Note: the PDK is modified. The flow below ran on IHP SG13G2 with a modified .lib file, in which the cells' delays, pin capacitances and power were randomly rescaled. The results are therefore not those of the original IHP SG13G2. The other PDK files (.lef, .gds, wire RC) are unchanged.

--- src/rtl/reg_scoreboard.sv ---
// Register scoreboard for in-flight long-latency ops (loads, mul/div).
// Raises the ID stall when a source or destination is still pending.
//
// Ports:
//   clk, rst_n        rising-edge clock, asynchronous active-low reset
//   id_rs1/id_rs2     ID source registers, qualified by id_rs*_used
//   id_rd             ID destination, qualified by id_reg_write
//   id_long_lat       ID op completes through a long-latency unit
//   id_issue          ID instruction valid and leaving ID this cycle
//   wb_valid/wb_rd    long-latency writeback this cycle
//   stall             combinational hold for ID/IF
//   rs1/rs2_hazard    stall causes: source operand pending
//   pending_mask      registered pending bit per register
//   outstanding       registered count of in-flight ops
//   err_sticky        writeback to a non-pending register seen
module reg_scoreboard #(
    parameter int NUM_REGS        = 32,
    parameter int REG_ADDR_W      = 5,
    parameter int MAX_OUTSTANDING = 4,
    parameter int CNT_W           = 3
) (
    input  logic                  clk,
    input  logic                  rst_n,
    input  logic [REG_ADDR_W-1:0] id_rs1,
    input  logic [REG_ADDR_W-1:0] id_rs2,
    input  logic                  id_rs1_used,
    input  logic                  id_rs2_used,
    input  logic [REG_ADDR_W-1:0] id_rd,
    input  logic                  id_reg_write,
    input  logic                  id_long_lat,
    input  logic                  id_issue,
    input  logic                  wb_valid,
    input  logic [REG_ADDR_W-1:0] wb_rd,
    output logic                  stall,
    output logic                  rs1_hazard,
    output logic                  rs2_hazard,
    output logic [NUM_REGS-1:0]   pending_mask,
    output logic [CNT_W-1:0]      outstanding,
    output logic                  err_sticky
);

    localparam logic [CNT_W-1:0] MAX_C = CNT_W'(MAX_OUTSTANDING);
    localparam logic [REG_ADDR_W-1:0] X0 = '0;

    logic                wb_pend;
    logic                waw;
    logic                full;
    logic                acc;
    logic [NUM_REGS-1:0] pending_nxt;
    logic [CNT_W-1:0]    cnt_nxt;

    // A pending register being written back this cycle is covered by
    // MEM/WB forwarding, so it no longer counts as a hazard.
    assign wb_pend = wb_valid && pending_mask[wb_rd];

    assign rs1_hazard = id_rs1_used && (id_rs1 != X0)
                     && pending_mask[id_rs1]
                     && !(wb_pend && (wb_rd == id_rs1));

    assign rs2_hazard = id_rs2_used && (id_rs2 != X0)
                     && pending_mask[id_rs2]
                     && !(wb_pend && (wb_rd == id_rs2));

    assign waw = id_reg_write && (id_rd != X0)
              && pending_mask[id_rd]
              && !(wb_pend && (wb_rd == id_rd));

    // A completing op frees a slot in the same cycle.
    assign full = id_long_lat && id_reg_write
               && (outstanding == MAX_C) && !wb_pend;

    assign stall = rs1_hazard | rs2_hazard | waw | full;

    assign acc = id_issue && !stall && id_reg_write
              && id_long_lat && (id_rd != X0);

    // Set wins over clear so a WAW reissue on the completing register
    // stays tracked.
    always_comb begin
        pending_nxt = '0;
        for (int i = 0; i < NUM_REGS; i++) begin
            pending_nxt[i] =
                (pending_mask[i]
                 && !(wb_pend && (wb_rd == REG_ADDR_W'(i))))
                || (acc && (id_rd == REG_ADDR_W'(i)));
        end
    end

    assign cnt_nxt = outstanding + CNT_W'(acc) - CNT_W'(wb_pend);

    always_ff @(posedge clk or negedge rst_n) begin
        if (!rst_n) begin
            pending_mask <= '0;
            outstanding  <= '0;
            err_sticky   <= 1'b0;
        end else begin
            pending_mask <= pending_nxt;
            outstanding  <= cnt_nxt;
            if (wb_valid && !pending_mask[wb_rd])
                err_sticky <= 1'b1;
        end
    end

endmodule

--- config.mk ---
export PLATFORM = ihp-sg13g2
export DESIGN_NAME = reg_scoreboard
export DESIGN_NICKNAME = d
export VERILOG_FILES = /design/src/rtl/reg_scoreboard.sv
export SDC_FILE = /design/constraint.sdc
export NUM_CORES = 1
export LEC_CHECK = 0
export ABC_AREA = 0
export BUFFER_PORTS_ARGS = -buffer_cell sg13g2_buf_2
export CAP_MARGIN = 20
export CORE_ASPECT_RATIO = 2
export CORE_UTILIZATION = 30
export CTS_BUF_LIST = sg13g2_buf_8
export DETAILED_ROUTE_END_ITERATION = 12
export LIB_FILES = /design/modified/sg13g2_stdcell_typ_1p20V_25C.lib
export PLACE_DENSITY = 0.51
export SLEW_MARGIN = 0
export SYNTH_ARGS = -nofsm -noshare
export SYNTH_HDL_FRONTEND = slang
export SYNTH_SLANG_ARGS = --single-unit
--- constraint.sdc ---
create_clock -name clk -period 4.9 [get_ports clk]
set_input_delay 0.245 -clock clk [delete_from_list [all_inputs] [get_ports clk]]
set_output_delay 0.245 -clock clk [all_outputs]
set_load 0.02 [all_outputs]
--- ihp-sg13g2_excerpts/config.mk ---
# From ihp-sg13g2/config.mk (excerpt)
# A value set with ?= is a default, which the design's own settings replace.
export DONT_USE_CELLS += \
sg13g2_lgcp_1 \
sg13g2_sighold \
sg13g2_slgcp_1 \
sg13g2_dfrbp_2
export MIN_ROUTING_LAYER    ?= Metal2
export MAX_ROUTING_LAYER    ?= Metal5
--- ihp-sg13g2_excerpts/tech.lef ---
# From ihp-sg13g2/lef/sg13g2_tech.lef (excerpt)
LAYER Metal1
  TYPE ROUTING ;
  DIRECTION HORIZONTAL ;
  PITCH 0.42 ;
  WIDTH 0.16 ;
END Metal1
LAYER Metal2
  TYPE ROUTING ;
  DIRECTION VERTICAL ;
  PITCH 0.48 ;
  WIDTH 0.20 ;
END Metal2
LAYER Metal3
  TYPE ROUTING ;
  DIRECTION HORIZONTAL ;
  PITCH 0.42 ;
  WIDTH 0.20 ;
END Metal3
LAYER Metal4
  TYPE ROUTING ;
  DIRECTION VERTICAL ;
  PITCH 0.48 ;
  WIDTH 0.20 ;
END Metal4
LAYER Metal5
  TYPE ROUTING ;
  DIRECTION HORIZONTAL ;
  PITCH 0.42 ;
  WIDTH 0.20 ;
END Metal5
# From ihp-sg13g2/lef/sg13g2_stdcell.lef (excerpt)
SITE CoreSite
  CLASS CORE ;
  SIZE 0.48 BY 3.78 ;
END CoreSite
--- ihp-sg13g2_excerpts/setRC.tcl ---
# From ihp-sg13g2/setRC.tcl (excerpt)
# Resistance in kohm and capacitance in pF, per um of wire. Final timing uses extracted values instead.
set_layer_rc -layer Metal2 -resistance 2.53519E-03 -capacitance 1.69121E-04
set_layer_rc -layer Metal3 -resistance 1.54329E-03 -capacitance 1.82832E-04
set_layer_rc -layer Metal4 -resistance 6.31424E-04 -capacitance 1.66454E-04
set_layer_rc -layer Metal5 -resistance 6.84051E-04 -capacitance 8.57431E-05
set_wire_rc -signal -resistance 2.07259E-03 -capacitance 1.73072E-04
set_wire_rc -clock -resistance 2.48603E-03 -capacitance 1.44812E-04
--- ihp-sg13g2_excerpts/modified/cells.lib ---
/* Modified .lib (not the original IHP SG13G2 values) */
/* An excerpt, not the whole library; the values are the modified ones that the flow read. Cells:
   for some kinds of gate, the type with the most total area after synthesis of run 1. Some cells of
   the worst setup path after layout of run 1 are included. Delay tables are given for some arcs of
   that path, cut to the rows and columns near its slews and loads. Of an arc's conditions, only
   those that set its delay on the path are kept. The other tables are samples, cut to their first
   index points. Other cells, attributes and tables are omitted. */
/* /design/modified/sg13g2_stdcell_typ_1p20V_25C.lib (modified) */
library (sg13g2_stdcell_typ_1p20V_25C) {
  delay_model : table_lookup;
  capacitive_load_unit (1,pf);
  leakage_power_unit : "1pW";
  time_unit : "1ns";
  voltage_unit : "1V";
  input_threshold_pct_fall : 50;
  input_threshold_pct_rise : 50;
  nom_voltage : 1.2;
  output_threshold_pct_fall : 50;
  output_threshold_pct_rise : 50;
  slew_lower_threshold_pct_fall : 20;
  slew_lower_threshold_pct_rise : 20;
  slew_upper_threshold_pct_fall : 80;
  slew_upper_threshold_pct_rise : 80;
  power_lut_template (POWER_7x7ds1) {
    variable_1 : input_transition_time;
    variable_2 : total_output_net_capacitance;
  }
  lu_table_template (TIMING_DELAY_7x7ds1) {
    variable_1 : input_net_transition;
    variable_2 : total_output_net_capacitance;
  }
  power_lut_template (passive_POWER_7x1ds1) {
    variable_1 : input_transition_time;
  }
  cell (sg13g2_a221oi_1) {
    area : 14.5152;
    cell_leakage_power : 282.562;
    pin (Y) {
      direction : "output";
      function : "!((A1*A2)+(B1*B2)+C1)";
      timing () {
        related_pin : "A2";
        timing_sense : negative_unate;
        timing_type : combinational;
        when : "(A1 * B1 * !B2 * !C1)";
        cell_rise (TIMING_DELAY_7x7ds1) {
          index_1 ("0.0186, 0.0966, 0.174");
          index_2 ("0.001, 0.0234");
          values ( \
            "0.090152, 0.241892", \
            "0.113155, 0.26585", \
            "0.128782, 0.283649" \
          );
        }
      }
    }
    pin (A1) {
      direction : "input";
      capacitance : 0.00388618;
    }
    pin (A2) {
      direction : "input";
      capacitance : 0.00393324;
    }
    pin (B1) {
      direction : "input";
      capacitance : 0.00383113;
    }
    pin (B2) {
      direction : "input";
      capacitance : 0.00395697;
    }
    pin (C1) {
      direction : "input";
      capacitance : 0.00374123;
    }
  }
  cell (sg13g2_and3_1) {
    area : 12.7008;
    cell_leakage_power : 143.729;
    pin (X) {
      direction : "output";
      function : "(A*B*C)";
      timing () {
        related_pin : "A";
        timing_sense : positive_unate;
        timing_type : combinational;
        cell_rise (TIMING_DELAY_7x7ds1) {
          index_1 ("0.0186, 0.0966");
          index_2 ("0.001, 0.0234");
          values ( \
            "0.0925974, 0.170473", \
            "0.125351, 0.203753" \
          );
        }
      }
    }
    pin (A) {
      direction : "input";
      capacitance : 0.00268786;
    }
    pin (B) {
      direction : "input";
      capacitance : 0.00266527;
    }
    pin (C) {
      direction : "input";
      capacitance : 0.00267383;
    }
  }
  cell (sg13g2_buf_1) {
    area : 7.2576;
    cell_leakage_power : 154.444;
    pin (X) {
      direction : "output";
      function : "A";
      timing () {
        related_pin : "A";
        timing_sense : positive_unate;
        timing_type : combinational;
        cell_rise (TIMING_DELAY_7x7ds1) {
          index_1 ("0.0186, 0.0966");
          index_2 ("0.039, 0.0648");
          values ( \
            "0.163658, 0.237744", \
            "0.198661, 0.272631" \
          );
        }
      }
    }
    pin (A) {
      direction : "input";
      capacitance : 0.0024671;
    }
  }
  cell (sg13g2_dfrbpq_1) {
    area : 48.9888;
    cell_leakage_power : 694.302;
    pin (Q) {
      direction : "output";
      function : "IQ";
      timing () {
        related_pin : "CLK";
        timing_sense : non_unate;
        timing_type : rising_edge;
        cell_rise (TIMING_DELAY_7x7ds1) {
          index_1 ("0.0186, 0.0966");
          index_2 ("0.001, 0.0234, 0.039");
          values ( \
            "0.106292, 0.150658, 0.180113", \
            "0.13184, 0.176597, 0.206131" \
          );
        }
      }
    }
    pin (CLK) {
      direction : "input";
      capacitance : 0.00271429;
      internal_power () {
        rise_power (passive_POWER_7x1ds1) {
          index_1 ("0.0186, 0.0966, 0.174");
          values ( \
            "0.0144713, 0.0139653, 0.0139998" \
          );
        }
      }
    }
    pin (D) {
      direction : "input";
      capacitance : 0.00139123;
    }
    pin (RESET_B) {
      direction : "input";
      capacitance : 0.00498493;
    }
    ff (IQ,IQN) {
      clear : "RESET_B'";
      clocked_on : "CLK";
      next_state : "D";
    }
  }
  cell (sg13g2_inv_1) {
    area : 5.4432;
    cell_leakage_power : 58.593;
    pin (Y) {
      direction : "output";
      function : "!(A)";
      timing () {
        related_pin : "A";
        timing_sense : negative_unate;
        timing_type : combinational;
        cell_rise (TIMING_DELAY_7x7ds1) {
          index_1 ("0.0186, 0.0966");
          index_2 ("0.001, 0.0234");
          values ( \
            "0.0191252, 0.0789541", \
            "0.0370451, 0.118462" \
          );
        }
      }
    }
    pin (A) {
      direction : "input";
      capacitance : 0.00263805;
    }
  }
  cell (sg13g2_mux4_1) {
    area : 38.1024;
    cell_leakage_power : 706.762;
    pin (X) {
      direction : "output";
      function : "(A0*(!S0*!S1))+(A1*(S0*!S1))+(A2*(!S0*S1))+(A3*(S0*S1))";
      timing () {
        related_pin : "A3";
        timing_sense : positive_unate;
        timing_type : combinational;
        cell_rise (TIMING_DELAY_7x7ds1) {
          index_1 ("0.0186, 0.0966, 0.174");
          index_2 ("0.001, 0.0234");
          values ( \
            "0.167495, 0.264784", \
            "0.210544, 0.308044", \
            "0.245199, 0.34378" \
          );
        }
      }
      internal_power () {
        related_pin : "S1";
        rise_power (POWER_7x7ds1) {
          index_1 ("0.0186, 0.0966");
          index_2 ("0.001, 0.0234");
          values ( \
            "0.00788266, 0.00819981", \
            "0.00819366, 0.00857781" \
          );
        }
      }
    }
    pin (A0) {
      direction : "input";
      capacitance : 0.00247634;
    }
    pin (A1) {
      direction : "input";
      capacitance : 0.00245617;
    }
    pin (A2) {
      direction : "input";
      capacitance : 0.00247513;
    }
    pin (A3) {
      direction : "input";
      capacitance : 0.0025301;
    }
    pin (S0) {
      direction : "input";
      capacitance : 0.00734141;
    }
    pin (S1) {
      direction : "input";
      capacitance : 0.00446606;
    }
  }
  cell (sg13g2_nand2_1) {
    area : 7.2576;
    cell_leakage_power : 139.742;
    pin (Y) {
      direction : "output";
      function : "!(A*B)";
    }
    pin (A) {
      direction : "input";
      capacitance : 0.00386715;
    }
    pin (B) {
      direction : "input";
      capacitance : 0.00399068;
    }
  }
  cell (sg13g2_nand4_1) {
    area : 10.8864;
    pin (Y) {
      direction : "output";
      function : "!(A*B*C*D)";
      timing () {
        related_pin : "D";
        timing_sense : negative_unate;
        timing_type : combinational;
        cell_fall (TIMING_DELAY_7x7ds1) {
          index_1 ("0.0966, 0.174, 0.3294, 0.6408");
          index_2 ("0.0648, 0.108");
          values ( \
            "0.708167, 1.09755", \
            "0.735718, 1.12563", \
            "0.787672, 1.178", \
            "0.886339, 1.28182" \
          );
        }
      }
    }
    pin (A) {
      direction : "input";
      capacitance : 0.00384718;
    }
    pin (B) {
      direction : "input";
      capacitance : 0.00403386;
    }
    pin (C) {
      direction : "input";
      capacitance : 0.00405895;
    }
    pin (D) {
      direction : "input";
      capacitance : 0.00401912;
    }
  }
  cell (sg13g2_nor3_1) {
    area : 9.072;
    cell_leakage_power : 105.543;
    pin (Y) {
      direction : "output";
      function : "!(A+B+C)";
      timing () {
        related_pin : "A";
        timing_sense : negative_unate;
        timing_type : combinational;
        cell_rise (TIMING_DELAY_7x7ds1) {
          index_1 ("0.0186, 0.0966");
          index_2 ("0.001, 0.0234, 0.039");
          values ( \
            "0.0568073, 0.203945, 0.304985", \
            "0.0757316, 0.224208, 0.325564" \
          );
        }
      }
    }
    pin (A) {
      direction : "input";
      capacitance : 0.00403471;
    }
    pin (B) {
      direction : "input";
      capacitance : 0.00404983;
    }
    pin (C) {
      direction : "input";
      capacitance : 0.00388434;
    }
  }
  cell (sg13g2_o21ai_1) {
    area : 9.072;
    cell_leakage_power : 146.902;
    pin (Y) {
      direction : "output";
      function : "!((A1+A2)*B1)";
      timing () {
        related_pin : "A1";
        timing_sense : negative_unate;
        timing_type : combinational;
        cell_rise (TIMING_DELAY_7x7ds1) {
          index_1 ("0.6408, 1.263");
          index_2 ("0.001, 0.0234");
          values ( \
            "0.138108, 0.326846", \
            "0.179484, 0.425557" \
          );
        }
      }
      internal_power () {
        related_pin : "B1";
        rise_power (POWER_7x7ds1) {
          index_1 ("0.0186, 0.0966, 0.174");
          index_2 ("0.001, 0.0234, 0.039");
          values ( \
            "0.00224398, 0.00292447, 0.00291437", \
            "0.00204077, 0.00261173, 0.00266336", \
            "0.00223724, 0.00242005, 0.00260073" \
          );
        }
      }
    }
    pin (A1) {
      direction : "input";
      capacitance : 0.00445045;
    }
    pin (A2) {
      direction : "input";
      capacitance : 0.00440959;
    }
    pin (B1) {
      direction : "input";
      capacitance : 0.00423671;
    }
  }
  cell (sg13g2_or3_1) {
    area : 12.7008;
    cell_leakage_power : 130.458;
    pin (X) {
      direction : "output";
      function : "(A+B+C)";
      timing () {
        related_pin : "A";
        timing_sense : positive_unate;
        timing_type : combinational;
        cell_rise (TIMING_DELAY_7x7ds1) {
          index_1 ("0.0186, 0.0966");
          index_2 ("0.001, 0.0234, 0.039");
          values ( \
            "0.0529362, 0.108402, 0.144244", \
            "0.0864624, 0.142251, 0.178061" \
          );
        }
      }
    }
    pin (A) {
      direction : "input";
      capacitance : 0.00298336;
    }
    pin (B) {
      direction : "input";
      capacitance : 0.00290677;
    }
    pin (C) {
      direction : "input";
      capacitance : 0.00276354;
    }
  }
  cell (sg13g2_xnor2_1) {
    area : 14.5152;
    cell_leakage_power : 260.988;
    pin (Y) {
      direction : "output";
      function : "!(A^B)";
      timing () {
        related_pin : "A";
        timing_sense : non_unate;
        timing_type : combinational;
        cell_rise (TIMING_DELAY_7x7ds1) {
          index_1 ("0.0186, 0.0966, 0.174");
          index_2 ("0.001, 0.0234, 0.039");
          values ( \
            "0.0674512, 0.231155, 0.34267", \
            "0.101603, 0.271043, 0.38301", \
            "0.122819, 0.305495, 0.418429" \
          );
        }
      }
    }
    pin (A) {
      direction : "input";
      capacitance : 0.00652128;
    }
    pin (B) {
      direction : "input";
      capacitance : 0.00590244;
    }
  }
}
The following results are with the modified .lib, not the original.
The excerpt's cells in the synthesized netlist of run 1.
Cells by type: dfrbpq_1 (count 36, total area 1763.6 µm²); mux4_1 (count 27, total area 1028.8 µm²); o21ai_1 (count 70, total area 635.0 µm²); xnor2_1 (count 11, total area 159.7 µm²); nand2_1 (count 19, total area 137.9 µm²); buf_1 (count 17, total area 123.4 µm²); nand4_1 (count 9, total area 98.0 µm²); a221oi_1 (count 5, total area 72.6 µm²); inv_1 (count 12, total area 65.3 µm²); and3_1 (count 5, total area 63.5 µm²); nor3_1 (count 6, total area 54.4 µm²); or3_1 (count 4, total area 50.8 µm²); other types (19) (count 105, total area 1386.0 µm²); total (count 326, total area 5638.9 µm²).

Slew, load and delay along the final worst setup path of run 1. Extracted parasitics: loads include the wires, and delays are computed at the effective capacitance, not at the whole load.

Kind: input to register. Arrival at the input port: 0.2450 ns.

Arcs: buf_2 (timing arc A to X, transitions rise to rise, input wire delay 0.0000 ns, input transition 0.0001 ns, load capacitance 0.0195 pF, arc delay 0.0775 ns, arrival at the output 0.3225 ns); buf_1 (timing arc A to X, transitions rise to rise, input wire delay 0.0002 ns, input transition 0.0504 ns, load capacitance 0.0579 pF, arc delay 0.2312 ns, arrival at the output 0.5539 ns); mux2_1 (timing arc S to X, transitions rise to rise, input wire delay 0.0003 ns, input transition 0.2474 ns, load capacitance 0.0036 pF, arc delay 0.1953 ns, arrival at the output 0.7495 ns); mux4_1 (timing arc A3 to X, transitions rise to rise, input wire delay 0.0000 ns, input transition 0.0444 ns, load capacitance 0.0125 pF, arc delay 0.2316 ns, arrival at the output 0.9811 ns); mux4_1 (timing arc A1 to X, transitions rise to rise, input wire delay 0.0002 ns, input transition 0.0867 ns, load capacitance 0.0381 pF, arc delay 0.3454 ns, arrival at the output 1.3267 ns); nand3_1 (timing arc B to Y, transitions rise to fall, input wire delay 0.0013 ns, input transition 0.2035 ns, load capacitance 0.0132 pF, arc delay 0.2186 ns, arrival at the output 1.5466 ns); a221oi_1 (timing arc A2 to Y, transitions fall to rise, input wire delay 0.0001 ns, input transition 0.1685 ns, load capacitance 0.0227 pF, arc delay 0.2772 ns, arrival at the output 1.8239 ns); nand4_1 (timing arc D to Y, transitions rise to fall, input wire delay 0.0004 ns, input transition 0.2581 ns, load capacitance 0.0714 pF, arc delay 0.8219 ns, arrival at the output 2.6462 ns); o21ai_1 (timing arc A1 to Y, transitions fall to rise, input wire delay 0.0032 ns, input transition 0.9050 ns, load capacitance 0.0054 pF, arc delay 0.1971 ns, arrival at the output 2.8465 ns).

Arrival time: 2.8466 ns. Required time: 4.9794 ns. Path slack: 2.1328 ns.

The following results are with the modified .lib, not the original.
==> metrics.md, run 1 <==
| Metric | Value |
|---|---|
| All-Layer GR Usage | 7.17% |
| Die area | 30200 um2 |
| Hold path start | err_sticky |
| Largest net degree at the start of global routing | 9 |
| Vias in the first global route | between 2000 and 3000 |
| Area share of the largest cell type after synthesis | 31.3% |
| Post-Syn Area | ~5600 um2 |
| Net Count, Synth | about 350 |
| Slew margin rel. | between 60% and 70% |
| # setup viols final | 0 |
| Least-Margin Pin Slew | 0.905 ns |
| CP Max Fanout | 8 |
| Tap cells | 0 |
| Resized cells post-CTS | 0 |
| Maximum vdd drop | around 0.0012 V |
| Final-layout fill cell count | 1246 |
| Top-Level Pins | 67 |
| CTS sink cnt | 36 |
| Worst Setup Path Type | in2reg |
| Maximum clock path buffer count | 2 |
| Die Y | around 230 um |
| Core area | 18200 um2 |
| Count of different cell masters after synthesis | 31 |
| Commonest non-fill, non-tap cell in the layout | o21ai_1 |
| H-tree lvl count | 3 |
| Final Hold Vio Count | 0 |
| Top cells by area, synth | dfrbpq_1, mux4_1, o21ai_1 |
| Status | finished, final reports clean |
| Syn_area_per_cell | 17.3 um2 |
| Hold depth | 2 |
| Setup Skew | 0.00318 ns |
| RSZ-0062 raised after global routing | no |
| Total gr overflow | 0 |
| Drt drc | 0 |
| Chip Width | between 100 and 150 um |
| Final period util | 56.5% |
| CP endpoint kind | register |
| Leak | between 900 and 1000 nW |
| Ant. Diodes | 0 |
| I/O Buffers | between 60 and 70 |
| CTS clk-pin slew, worst paths | around 0.030 ns |
| CTS tree | done |
| Initial antenna violation count | 0 |
| Pre-antenna DRT Iters | 5 |
| # rows | 50 |
| Register bit total from synthesis | 36 |
| R2r worst-path depth | 7 |
| Flop2flop setup slack | 2.35 ns |
| Most frequent cells in the layout | o21ai_1, buf_2, dfrbpq_1, mux4_1, mux2_1 |
| Achievable frequency | 361 MHz |
| Share of layout cells above drive strength 1 | 19.6% |
| Min-delay worst type | reg2reg |
| Max Cap Viol | 0 |
| Final critical path time including I/O delays and setup | 2.77 ns |
| Power, Total | approximately 1.1 mW |
| Hpwl dp | around 13000 um |
| CP required | roughly 5.0 ns |
| Yosys top cell by area | dfrbpq_1 |
| Startpoint Class | input port |
| Worst hold endpoint | err_sticky |
| Post-route ant nets | 0 |
| Worst-Skew Late Latency | about 0.18 ns |
| Max-fanout violation count | 0 |
| Num CTS Buffers | 9 |
| Syn. warnings | 1 |
| Post-CTS setup buffer count | 0 |
| Area grow syn2layout | 8.85% |
| Power Dens Cells | about 180 nW/um2 |
| Crit Reg-Reg Endpoint | pending_mask[31] |
| Reg2reg start | pending_mask[7] |
| Final setup TNS | 0 ns |
| Sequential fraction of the synthesis area | 31.3% |
| Clk root buf | buf_8 |
| Slew Viols, Final | 0 |
| Iteration-0 DRC Markers | around 260 |
| Detail-routed via count per cell | ~7.5 |
| Critical path origin | wb_rd[3] |
| Final GP Congestion | between 0.5 and 0.6 |
| Final #Nets | roughly 410 |
| Final wirelength | approximately 16000 um |
| Post-Syn Instances | between 300 and 400 |
| # hold bufs at CTS | 0 |
| Effective utilization at floorplan | between 30% and 40% |
| Routed length per instance | 40.6 um |
| Crit path arrival time | 2.85 ns |
| First-pass GRT wire length | 22900 um |
| Vias | around 2900 |
==> state kept, by name, summed over array words and instances (netlist names) <==
| register | cells |
|---|---|
| err_sticky | 1 |
| outstanding | 3 |
| pending_mask | 32 |
==> critical path, cell delays in order <==
cell and delay, ns:
buf_2 0.08, buf_1 0.23, mux2_1 0.20, mux4_1 0.23, mux4_1 0.35, nand3_1 0.22
a221oi_1 0.28, nand4_1 0.82, o21ai_1 0.20
==> power by group <==
part           switching [mW]  internal [mW]  total [mW]
sequential             0.0459          0.591       0.637
clock                  0.0876          0.153       0.241
combinational           0.124          0.121       0.245
==> worst max-delay path by stage <==
stage / endpoint / slack, ns / depth (start not counted)
floorplan: pending_mask[19] / 3.11 / 11
global placement: pending_mask[19] / 2.03 / 9
detailed placement: pending_mask[31] / 1.99 / 9
CTS: pending_mask[3] / 2.18 / 9
global route: pending_mask[27] / 2.01 / 9
finish: pending_mask[31] / 2.13 / 9
==> kinds of logic (layout without fill, tap and decap cells) <==
family / count (synthesis) / after routing / synth area share, %
xor gates and xnor gates: 17 / 17 / 4.38
buffers and inverters: 49 / 111 / 9.65
AOI/OAI and AO/OA: 88 / 88 / 15.0
DFF: 36 / 36 / 31.3
and+or+nand+nor: 88 / 88 / 14.7
muxes: 48 / 48 / 25.0
==> metrics by stage <==
stage,instance area (um2),cells,hold slack [ns],setup WS (ns),util [%]
floorplan,5640,326,0.225,3.11,-
global placement,5900,375,0.220,2.03,32.4
detailed placement,5900,375,0.212,1.99,32.4
CTS,6140,388,0.219,2.18,33.7
global route,6140,388,0.238,2.01,33.7
finish,6140,388,0.215,2.13,33.7
==> final cells by class <==
type | count | area (um2) | area share [%]
clock inverters | 4 | 21.8 | 0.355
repair buffers | 86 | 744 | 12.1
clock buffers | 9 | 212 | 3.46
multi-input cells | 241 | 3330 | 54.3
inverters | 12 | 65.3 | 1.06
flip-flops and latches | 36 | 1760 | 28.7
==> cells in the mapped netlist <==
cell,instances
a21o_1,2
a21oi_1,5
a221oi_1,5
a22oi_1,6
and2_1,5
and3_1,5
and4_1,1
buf_1,17
buf_16,2
buf_2,6
buf_4,8
buf_8,4
dfrbpq_1,36
inv_1,12
mux2_1,21
mux4_1,27
nand2_1,19
nand2_2,1
nand2b_1,7
nand3_1,10
nand3b_1,5
nand4_1,9
nor2_1,6
nor2b_1,3
nor3_1,6
nor4_1,2
o21ai_1,70
or2_1,5
or3_1,4
xnor2_1,11
xor2_1,6
==> metal layers <==
| layer | global-route usage, % | up-vias | wire, um |
|---|---|---|---|
| Metal1 | - | 1379 | - |
| Metal4 | 0.392 | 0 | 775 |
| Metal5 | 0 | - | 0 |
| Metal3 | 9.04 | 100 | 6050 |
| Metal2 | 20.9 | 1431 | 8950 |
Note: power is estimated with default switching activity, not from simulation.
==> run 2: changes to the inputs <==
==> constraint.sdc (replaced) <==
create_clock -name clk -period 2.6 [get_ports clk]
set_input_delay 0.13 -clock clk [delete_from_list [all_inputs] [get_ports clk]]
set_output_delay 0.13 -clock clk [all_outputs]
set_load 0.02 [all_outputs]
The following results are with the modified .lib, not the original.
==> run 2 against run 1 <==
Net effect: clock-buffer cell count unchanged; combinational power increased by 90%; critical path depth unchanged; highest routed layer unchanged; clock power increased by 88%; via count increased by 2.3%; sequential cell count unchanged; first-iteration DRC count decreased by 21%; largest cell class unchanged; design area increased by 0.62%.
==> metrics.md, run 2 (same netlist as run 1, synthesis figures left out) <==
| Metric | Value |
|---|---|
| Final Hold Vio Count | 0 (unchanged) |
| Switching portion of total power | 23.0% (+0.063 points) |
| CP endpoint kind | primary output |
| Share of layout cells above drive strength 1 | 19.6% (about the same) |
| Startpoint Class | input port |
| # rows | 50 (unchanged) |
| Multi-input gate area | 3330 um2 (unchanged) |
| Total gr overflow | 0 (unchanged) |
| Min-delay worst type | in2reg |
| Final #Nets | 419 (+1.2%) |
| Post-CTS setup buffer count | 0 (unchanged) |
| Effective utilization at floorplan | 30.9% (unchanged) |
| CTS clk-pin slew, worst paths | 0.03 ns (about the same) |
| Worst hold slack | 0.139 ns (-0.0761 ns) |
| Power, Total | 2.12 mW (+89%) |
| Slew margin rel. | 82.6% (+19 points) |
| Maximum vdd drop | 0.00439 V (+270%) |
| Top reg by flops | pending_mask |
| H-tree lvl count | 3 (unchanged) |
| Biggest regs | pending_mask: 32 flops, outstanding: 3 flops, err_sticky: 1 flops |
| Worst Setup Path Type | in2out |
| # hold bufs at CTS | 0 (unchanged) |
| CTS tree | done |
| Clock network power share | 21.3% (-0.2 points) |
| Clk root buf | buf_8 |
| Reg2reg start | pending_mask[18] |
| Slew Viols, Final | 0 (unchanged) |
| Post-route ant nets | 0 (unchanged) |
| First-pass GRT wire length | 23100 um (+1.1%) |
| Maximum clock path buffer count | 2 (unchanged) |
| Max-fanout violation count | 0 (unchanged) |
| Chip Width | 132 um (unchanged) |
| CTS sink cnt | 36 (unchanged) |
| Net Switching | 487 uW (+89%) |
| Worst-Skew Late Latency | 0.18 ns (about the same) |
| Worst slack at placement | 0.312 ns (-1.68 ns) |
| RSZ-0062 raised after global routing | no |
| Die Y | 229 um (unchanged) |
| Max Cap Viol | 0 (unchanged) |
| CP Max Fanout | 8 (unchanged) |
| Internal | 1.63 mW (+89%) |
| Iteration-0 DRC Markers | 204 (-21%) |
| Area grow syn2layout | 9.52% |
| Hold path start | wb_valid |
| Initial antenna violation count | 0 (unchanged) |
| Final critical path time including I/O delays and setup | 2.17 ns |
| Pre-antenna DRT Iters | 4 (-1) |
| Drt drc | 0 (unchanged) |
| Power Dens Cells | 343 nW/um2 (+87%) |
| Resized cells post-CTS | 0 (unchanged) |
| Comb pwr share | 22.0% (+0.2 points) |
| Commonest non-fill, non-tap cell in the layout | o21ai_1 |
| Setup Skew | 0.00371 ns (+0.000536 ns) |
| Tap cells | 0 (unchanged) |
| Ant. Diodes | 0 (unchanged) |
| Final-layout fill cell count | 1229 (-1.4%) |
| Top-Level Pins | 67 (unchanged) |
| Hpwl dp | 13100 um (+2.7%) |
| Routed length per instance | 41.1 um (+1.2%) |
| Vias in the first global route | 2815 (-4.3%) |
| Final period util | 83.3% |
| Max FFs per register | 32 (unchanged) |
| Vias | 2977 (+2.3%) |
| Final GP Congestion | 0.488 (-6.2%) |
| I/O Buffers | 66 (unchanged) |
| Storage element area | 1760 um2 (unchanged) |
| Final wirelength | 16200 um (+2.5%) |
| Crit path arrival time | 2.04 ns (-0.81 ns) |
| Flop pwr share | 56.7% (about the same) |
| Die area | 30200 um2 (unchanged) |
| Least-Margin Pin Slew | 0.436 ns (-0.469 ns) |
| Core area | 18200 um2 (unchanged) |
| Critical path origin | wb_rd[0] |
| CP required | 2.47 ns (-2.51 ns) |
| Final WS setup | 0.434 ns (-1.70 ns) |
| Detail-routed via count per cell | 7.58 (+1.0%) |
| Num CTS Buffers | 9 (unchanged) |
| Status | finished, final reports clean |
| Most frequent cells in the layout | o21ai_1, buf_2, dfrbpq_1, mux4_1, buf_1 |
| Leak | 938 nW (about the same) |
| Largest net degree at the start of global routing | 9 (unchanged) |
| # setup viols final | 0 (unchanged) |
| Final setup TNS | 0 ns (unchanged) |
| All-Layer GR Usage | 7.39% (+0.22 points) |
| Achievable frequency | about 460 MHz |
-- run 2: per-layer routing --
metal | wire (um) | vias to the layer above | track usage, %
Metal5 | 0 | - | 0
Metal2 | 9120 | 1461 | 22.0
Metal4 | 1050 | 0 | 0.423
Metal1 | - | 1394 | -
Metal3 | 5990 | 122 | 8.91
-- run 2: final timing paths --
kind,depth (start not counted),endpoint,slack [ns]
setup / recovery,9,stall,0.43
hold / removal,3,err_sticky,0.14
setup reg to reg,8,pending_mask[21],0.55
hold reg to reg,2,err_sticky,0.20
max in group asynchronous,4,pending_mask[30],1.72
min in group asynchronous,1,outstanding[0],0.15
-- run 2: cell type report --
| cell class | instances | area share [%] |
|---|---|---|
| clock buffer | 9 | 3.44 |
| clock inverter | 4 | 0.353 |
| inverter | 12 | 1.06 |
| multi-input combinational | 241 | 53.9 |
| sequential | 36 | 28.6 |
| timing repair buffer | 91 | 12.7 |
-- run 2: worst max-delay path, stage by stage --
cell	delay (ns)
buf_2	0.17
buf_1	0.25
mux4_1	0.28
mux4_1	0.33
nand2_2	0.22
o21ai_1	0.24
buf_1	0.21
nand2_1	0.09
buf_2	0.11
-- run 2: metrics by stage --
| step | cells | util [%] | instance area (um2) |
|---|---|---|---|
| floorplan | 326 | - | 5640 |
| global placement | 380 | 32.6 | 5940 |
| detailed placement | 380 | 32.6 | 5940 |
| CTS | 393 | 33.9 | 6180 |
| global route | 393 | 33.9 | 6180 |
| finish | 393 | 33.9 | 6180 |
-- run 2: power groups by stage --
stage	registers, mW	clock network, mW	logic [mW]
2_1_floorplan	1.22	0	0.297
3_3_place_gp	1.21	0	0.461
3_5_place_dp	1.21	0	0.464
4_1_cts	1.20	0.457	0.465
5_1_grt	1.21	0.477	0.498
6_report	1.20	0.452	0.465
==> run 3: changes to the inputs <==
==> constraint.sdc (replaced) <==
create_clock -name clk -period 2 [get_ports clk]
set_input_delay 0.1 -clock clk [delete_from_list [all_inputs] [get_ports clk]]
set_output_delay 0.1 -clock clk [all_outputs]
set_load 0.02 [all_outputs]
The following results are with the modified .lib, not the original.
==> run 3 against run 2 <==
Net effect: final cell count rose by 7.1%; first-iteration DRC count rose by 18%; sequential cell count did not move; critical path type is now reg2out; largest cell class unchanged; largest power group unchanged.
==> metrics.md, run 3 (same netlist as run 1, synthesis figures left out) <==
| Metric | Value |
|---|---|
| Status | finished, final reports clean |
| Final Hold Vio Count | 0 (unchanged) |
| Max Cap Viol | 0 (unchanged) |
| Cell chain of the critical path | mux4_1, mux2_1, mux4_1, buf_2, nand2_2, o21ai_1, buf_4, nand2_1, buf_2 |
| Setup Skew | 0.00645 ns (+0.00273 ns) |
| CTS sink cnt | 36 (unchanged) |
| Num CTS Buffers | 9 (unchanged) |
| Buf/Inv on CP | 3 (-1) |
| Top delay family on crit path | multiplexers |
| Metal2 Usage GRT | 22.7% (+0.63 points) |
| Metal3 routed WL | 6100 um (+1.7%) |
| Pre-antenna DRT Iters | 4 (unchanged) |
| Min-delay worst type | in2reg |
| Critical path origin | pending_mask[28] |
| Achievable frequency | about 540 MHz |
| Vias | 3058 (+2.7%) |
| CP Depth | 9 (unchanged) |
| DP Area | 6160 um2 (+3.7%) |
| Max-fanout violation count | 0 (unchanged) |
| First-pass GRT wire length | 24000 um (+4.1%) |
| CP required | 1.90 ns (-0.57 ns) |
| Fin area | 6420 um2 (+4.0%) |
| Effective utilization at floorplan | 30.9% (unchanged) |
| Power Dens Cells | 433 nW/um2 (+26%) |
| Worst Setup Path Type | reg2out |
| Maximum vdd drop | 0.00359 V (-18%) |
| Post-Route Utilization | 35.2% (+1.3 points) |
| Top reg by flops | pending_mask |
| Tap cells | 0 (unchanged) |
| Slew margin rel. | 88.5% (+5.8 points) |
| Final WS setup | 0.135 ns (-0.299 ns) |
| Slew Viols, Final | 0 (unchanged) |
| Area grow syn2layout | 13.9% |
| Least-Margin Pin Slew | 0.290 ns (-0.146 ns) |
| Final setup TNS | 0 ns (unchanged) |
| CTS tree | done |
| Post-route ant nets | 0 (unchanged) |
| Chip Width | 132 um (unchanged) |
| Die Y | 229 um (unchanged) |
| CTS clk-pin slew, worst paths | 0.03 ns (about the same) |
| Final GP Congestion | 0.493 (+1.0%) |
| Final critical path time including I/O delays and setup | around 1.9 ns |
| Flop2flop setup slack | 0.17 ns (-0.38 ns) |
| # hold bufs at CTS | 0 (unchanged) |
| Max FFs per register | 32 (unchanged) |
| Worst-Skew Late Latency | 0.19 ns (about the same) |
| Final #Nets | 447 (+6.7%) |
| Detail-routed via count per cell | 7.26 (-4.1%) |
| Routed length per instance | 39.3 um (-4.4%) |
| Reg2reg start | pending_mask[28] |
| CP peak stage delay | 0.27 ns (-0.06 ns) |
| Initial antenna violation count | 0 (unchanged) |
| Metal2 WL | 9420 um (+3.3%) |
| Clk root buf | buf_8 |
| Crit Reg-Reg Endpoint | pending_mask[24] |
| CP endpoint kind | primary output |
| H-tree lvl count | 3 (unchanged) |
| Global Route Metal3 Usage | 9.39% (+0.48 points) |
| I/O Buffers | 66 (unchanged) |
| Iteration-0 DRC Markers | 241 (+18%) |
| Most used routing layer | Metal2 |
| Top-Level Pins | 67 (unchanged) |
| # rows | 50 (unchanged) |
| # setup viols final | 0 (unchanged) |
| RSZ-0062 raised after global routing | no |
| CP Max Fanout | 7 (-1) |
| Leak | 924 nW (-1.5%) |
| Share of layout cells above drive strength 1 | 20.4% (+0.83 points) |
| Total gr overflow | 0 (unchanged) |
| Metal4 WL | 1000 um (-4.3%) |
| Slowest cell on crit path | mux4_1 |
| Startpoint Class | register |
| Biggest regs | pending_mask: 32 flops, outstanding: 3 flops, err_sticky: 1 flops |
| Power, Total | 2.78 mW (+31%) |
| Drt drc | 0 (unchanged) |
| Final period util | between 90% and 100% |
| Maximum clock path buffer count | 2 (unchanged) |
| Global routing usage on Metal4 | 0.204% (-0.22 points) |
| Crit path arrival time | 1.76 ns (-0.28 ns) |
| Hold depth | 3 (unchanged) |
| Vias in the first global route | 2976 (+5.7%) |
| Hpwl dp | 13400 um (+2.4%) |
| Ant. Diodes | 0 (unchanged) |
| R2r worst-path depth | 10 (+2) |
| Die area | 30200 um2 (unchanged) |
| Commonest non-fill, non-tap cell in the layout | buf_2 |
| Final wirelength | 16500 um (+2.4%) |
| Worst setup path end | stall |
| All-Layer GR Usage | 7.61% (+0.23 points) |
| Most frequent cells in the layout | buf_2, o21ai_1, buf_1, dfrbpq_1, mux4_1 |
| Core area | 18200 um2 (unchanged) |
| Largest net degree at the start of global routing | 9 (unchanged) |
| Worst slack at placement | -0.00814 ns (-0.320 ns) |
## run 3: worst min-delay path by stage
| stage | start | endpoint | slack [ns] |
|---|---|---|---|
| after global routing | wb_valid | err_sticky | 0.1 |
| after detailed placement | err_sticky | err_sticky | 0.20 |
| after global placement | err_sticky | err_sticky | 0.21 |
| final | wb_valid | err_sticky | 0.12 |
| after CTS | wb_valid | err_sticky | 0.10 |
| after floorplan | rst_n | err_sticky | 0.17 |
## run 3: layer usage
| layer | share of wire, % | vias to the layer above |
|---|---|---|
| Metal1 | - | 1457 |
| Metal2 | 57 | 1472 |
| Metal3 | 37 | 127 |
| Metal4 | 6.1 | 2 |
| Metal5 | 0.15 | - |
## run 3: area by class of cell
cell class	count	area, um2
clock buffer	9	212
clock inverter	4	21.8
fill	1230	11800
inverter	12	65.3
multi-input combinational	241	3330
sequential	36	1760
timing repair buffer	119	1030
## run 3: power by group
group	internal [mW]	switching [mW]	total, mW
sequential	1.45	0.106	1.55
clock	0.375	0.217	0.593
combinational	0.312	0.323	0.635
## run 3: repair_timing
item	4_1_cts	5_1_grt
gates resized for setup	0	3
hold endpoints to repair	0	0
endpoints found under the setup margin	0	26
setup buffers	0	2
## run 3: worst register-to-register path: stages, from the launching register on
cell      delay [ns]
dfrbpq_1        0.18
mux4_1          0.25
mux2_1          0.13
mux4_1          0.27
buf_2           0.13
nand2_2         0.07
o21ai_1         0.18
buf_4           0.18
nand3_1         0.10
buf_2           0.16
o21ai_1         0.08
## run 3: stage by stage
stage | hold slack [ns] | instances
2_1_floorplan | 0.166 | 326
3_3_place_gp | 0.215 | 406
3_5_place_dp | 0.200 | 406
4_1_cts | 0.103 | 419
5_1_grt | 0.0981 | 421
6_report | 0.119 | 421
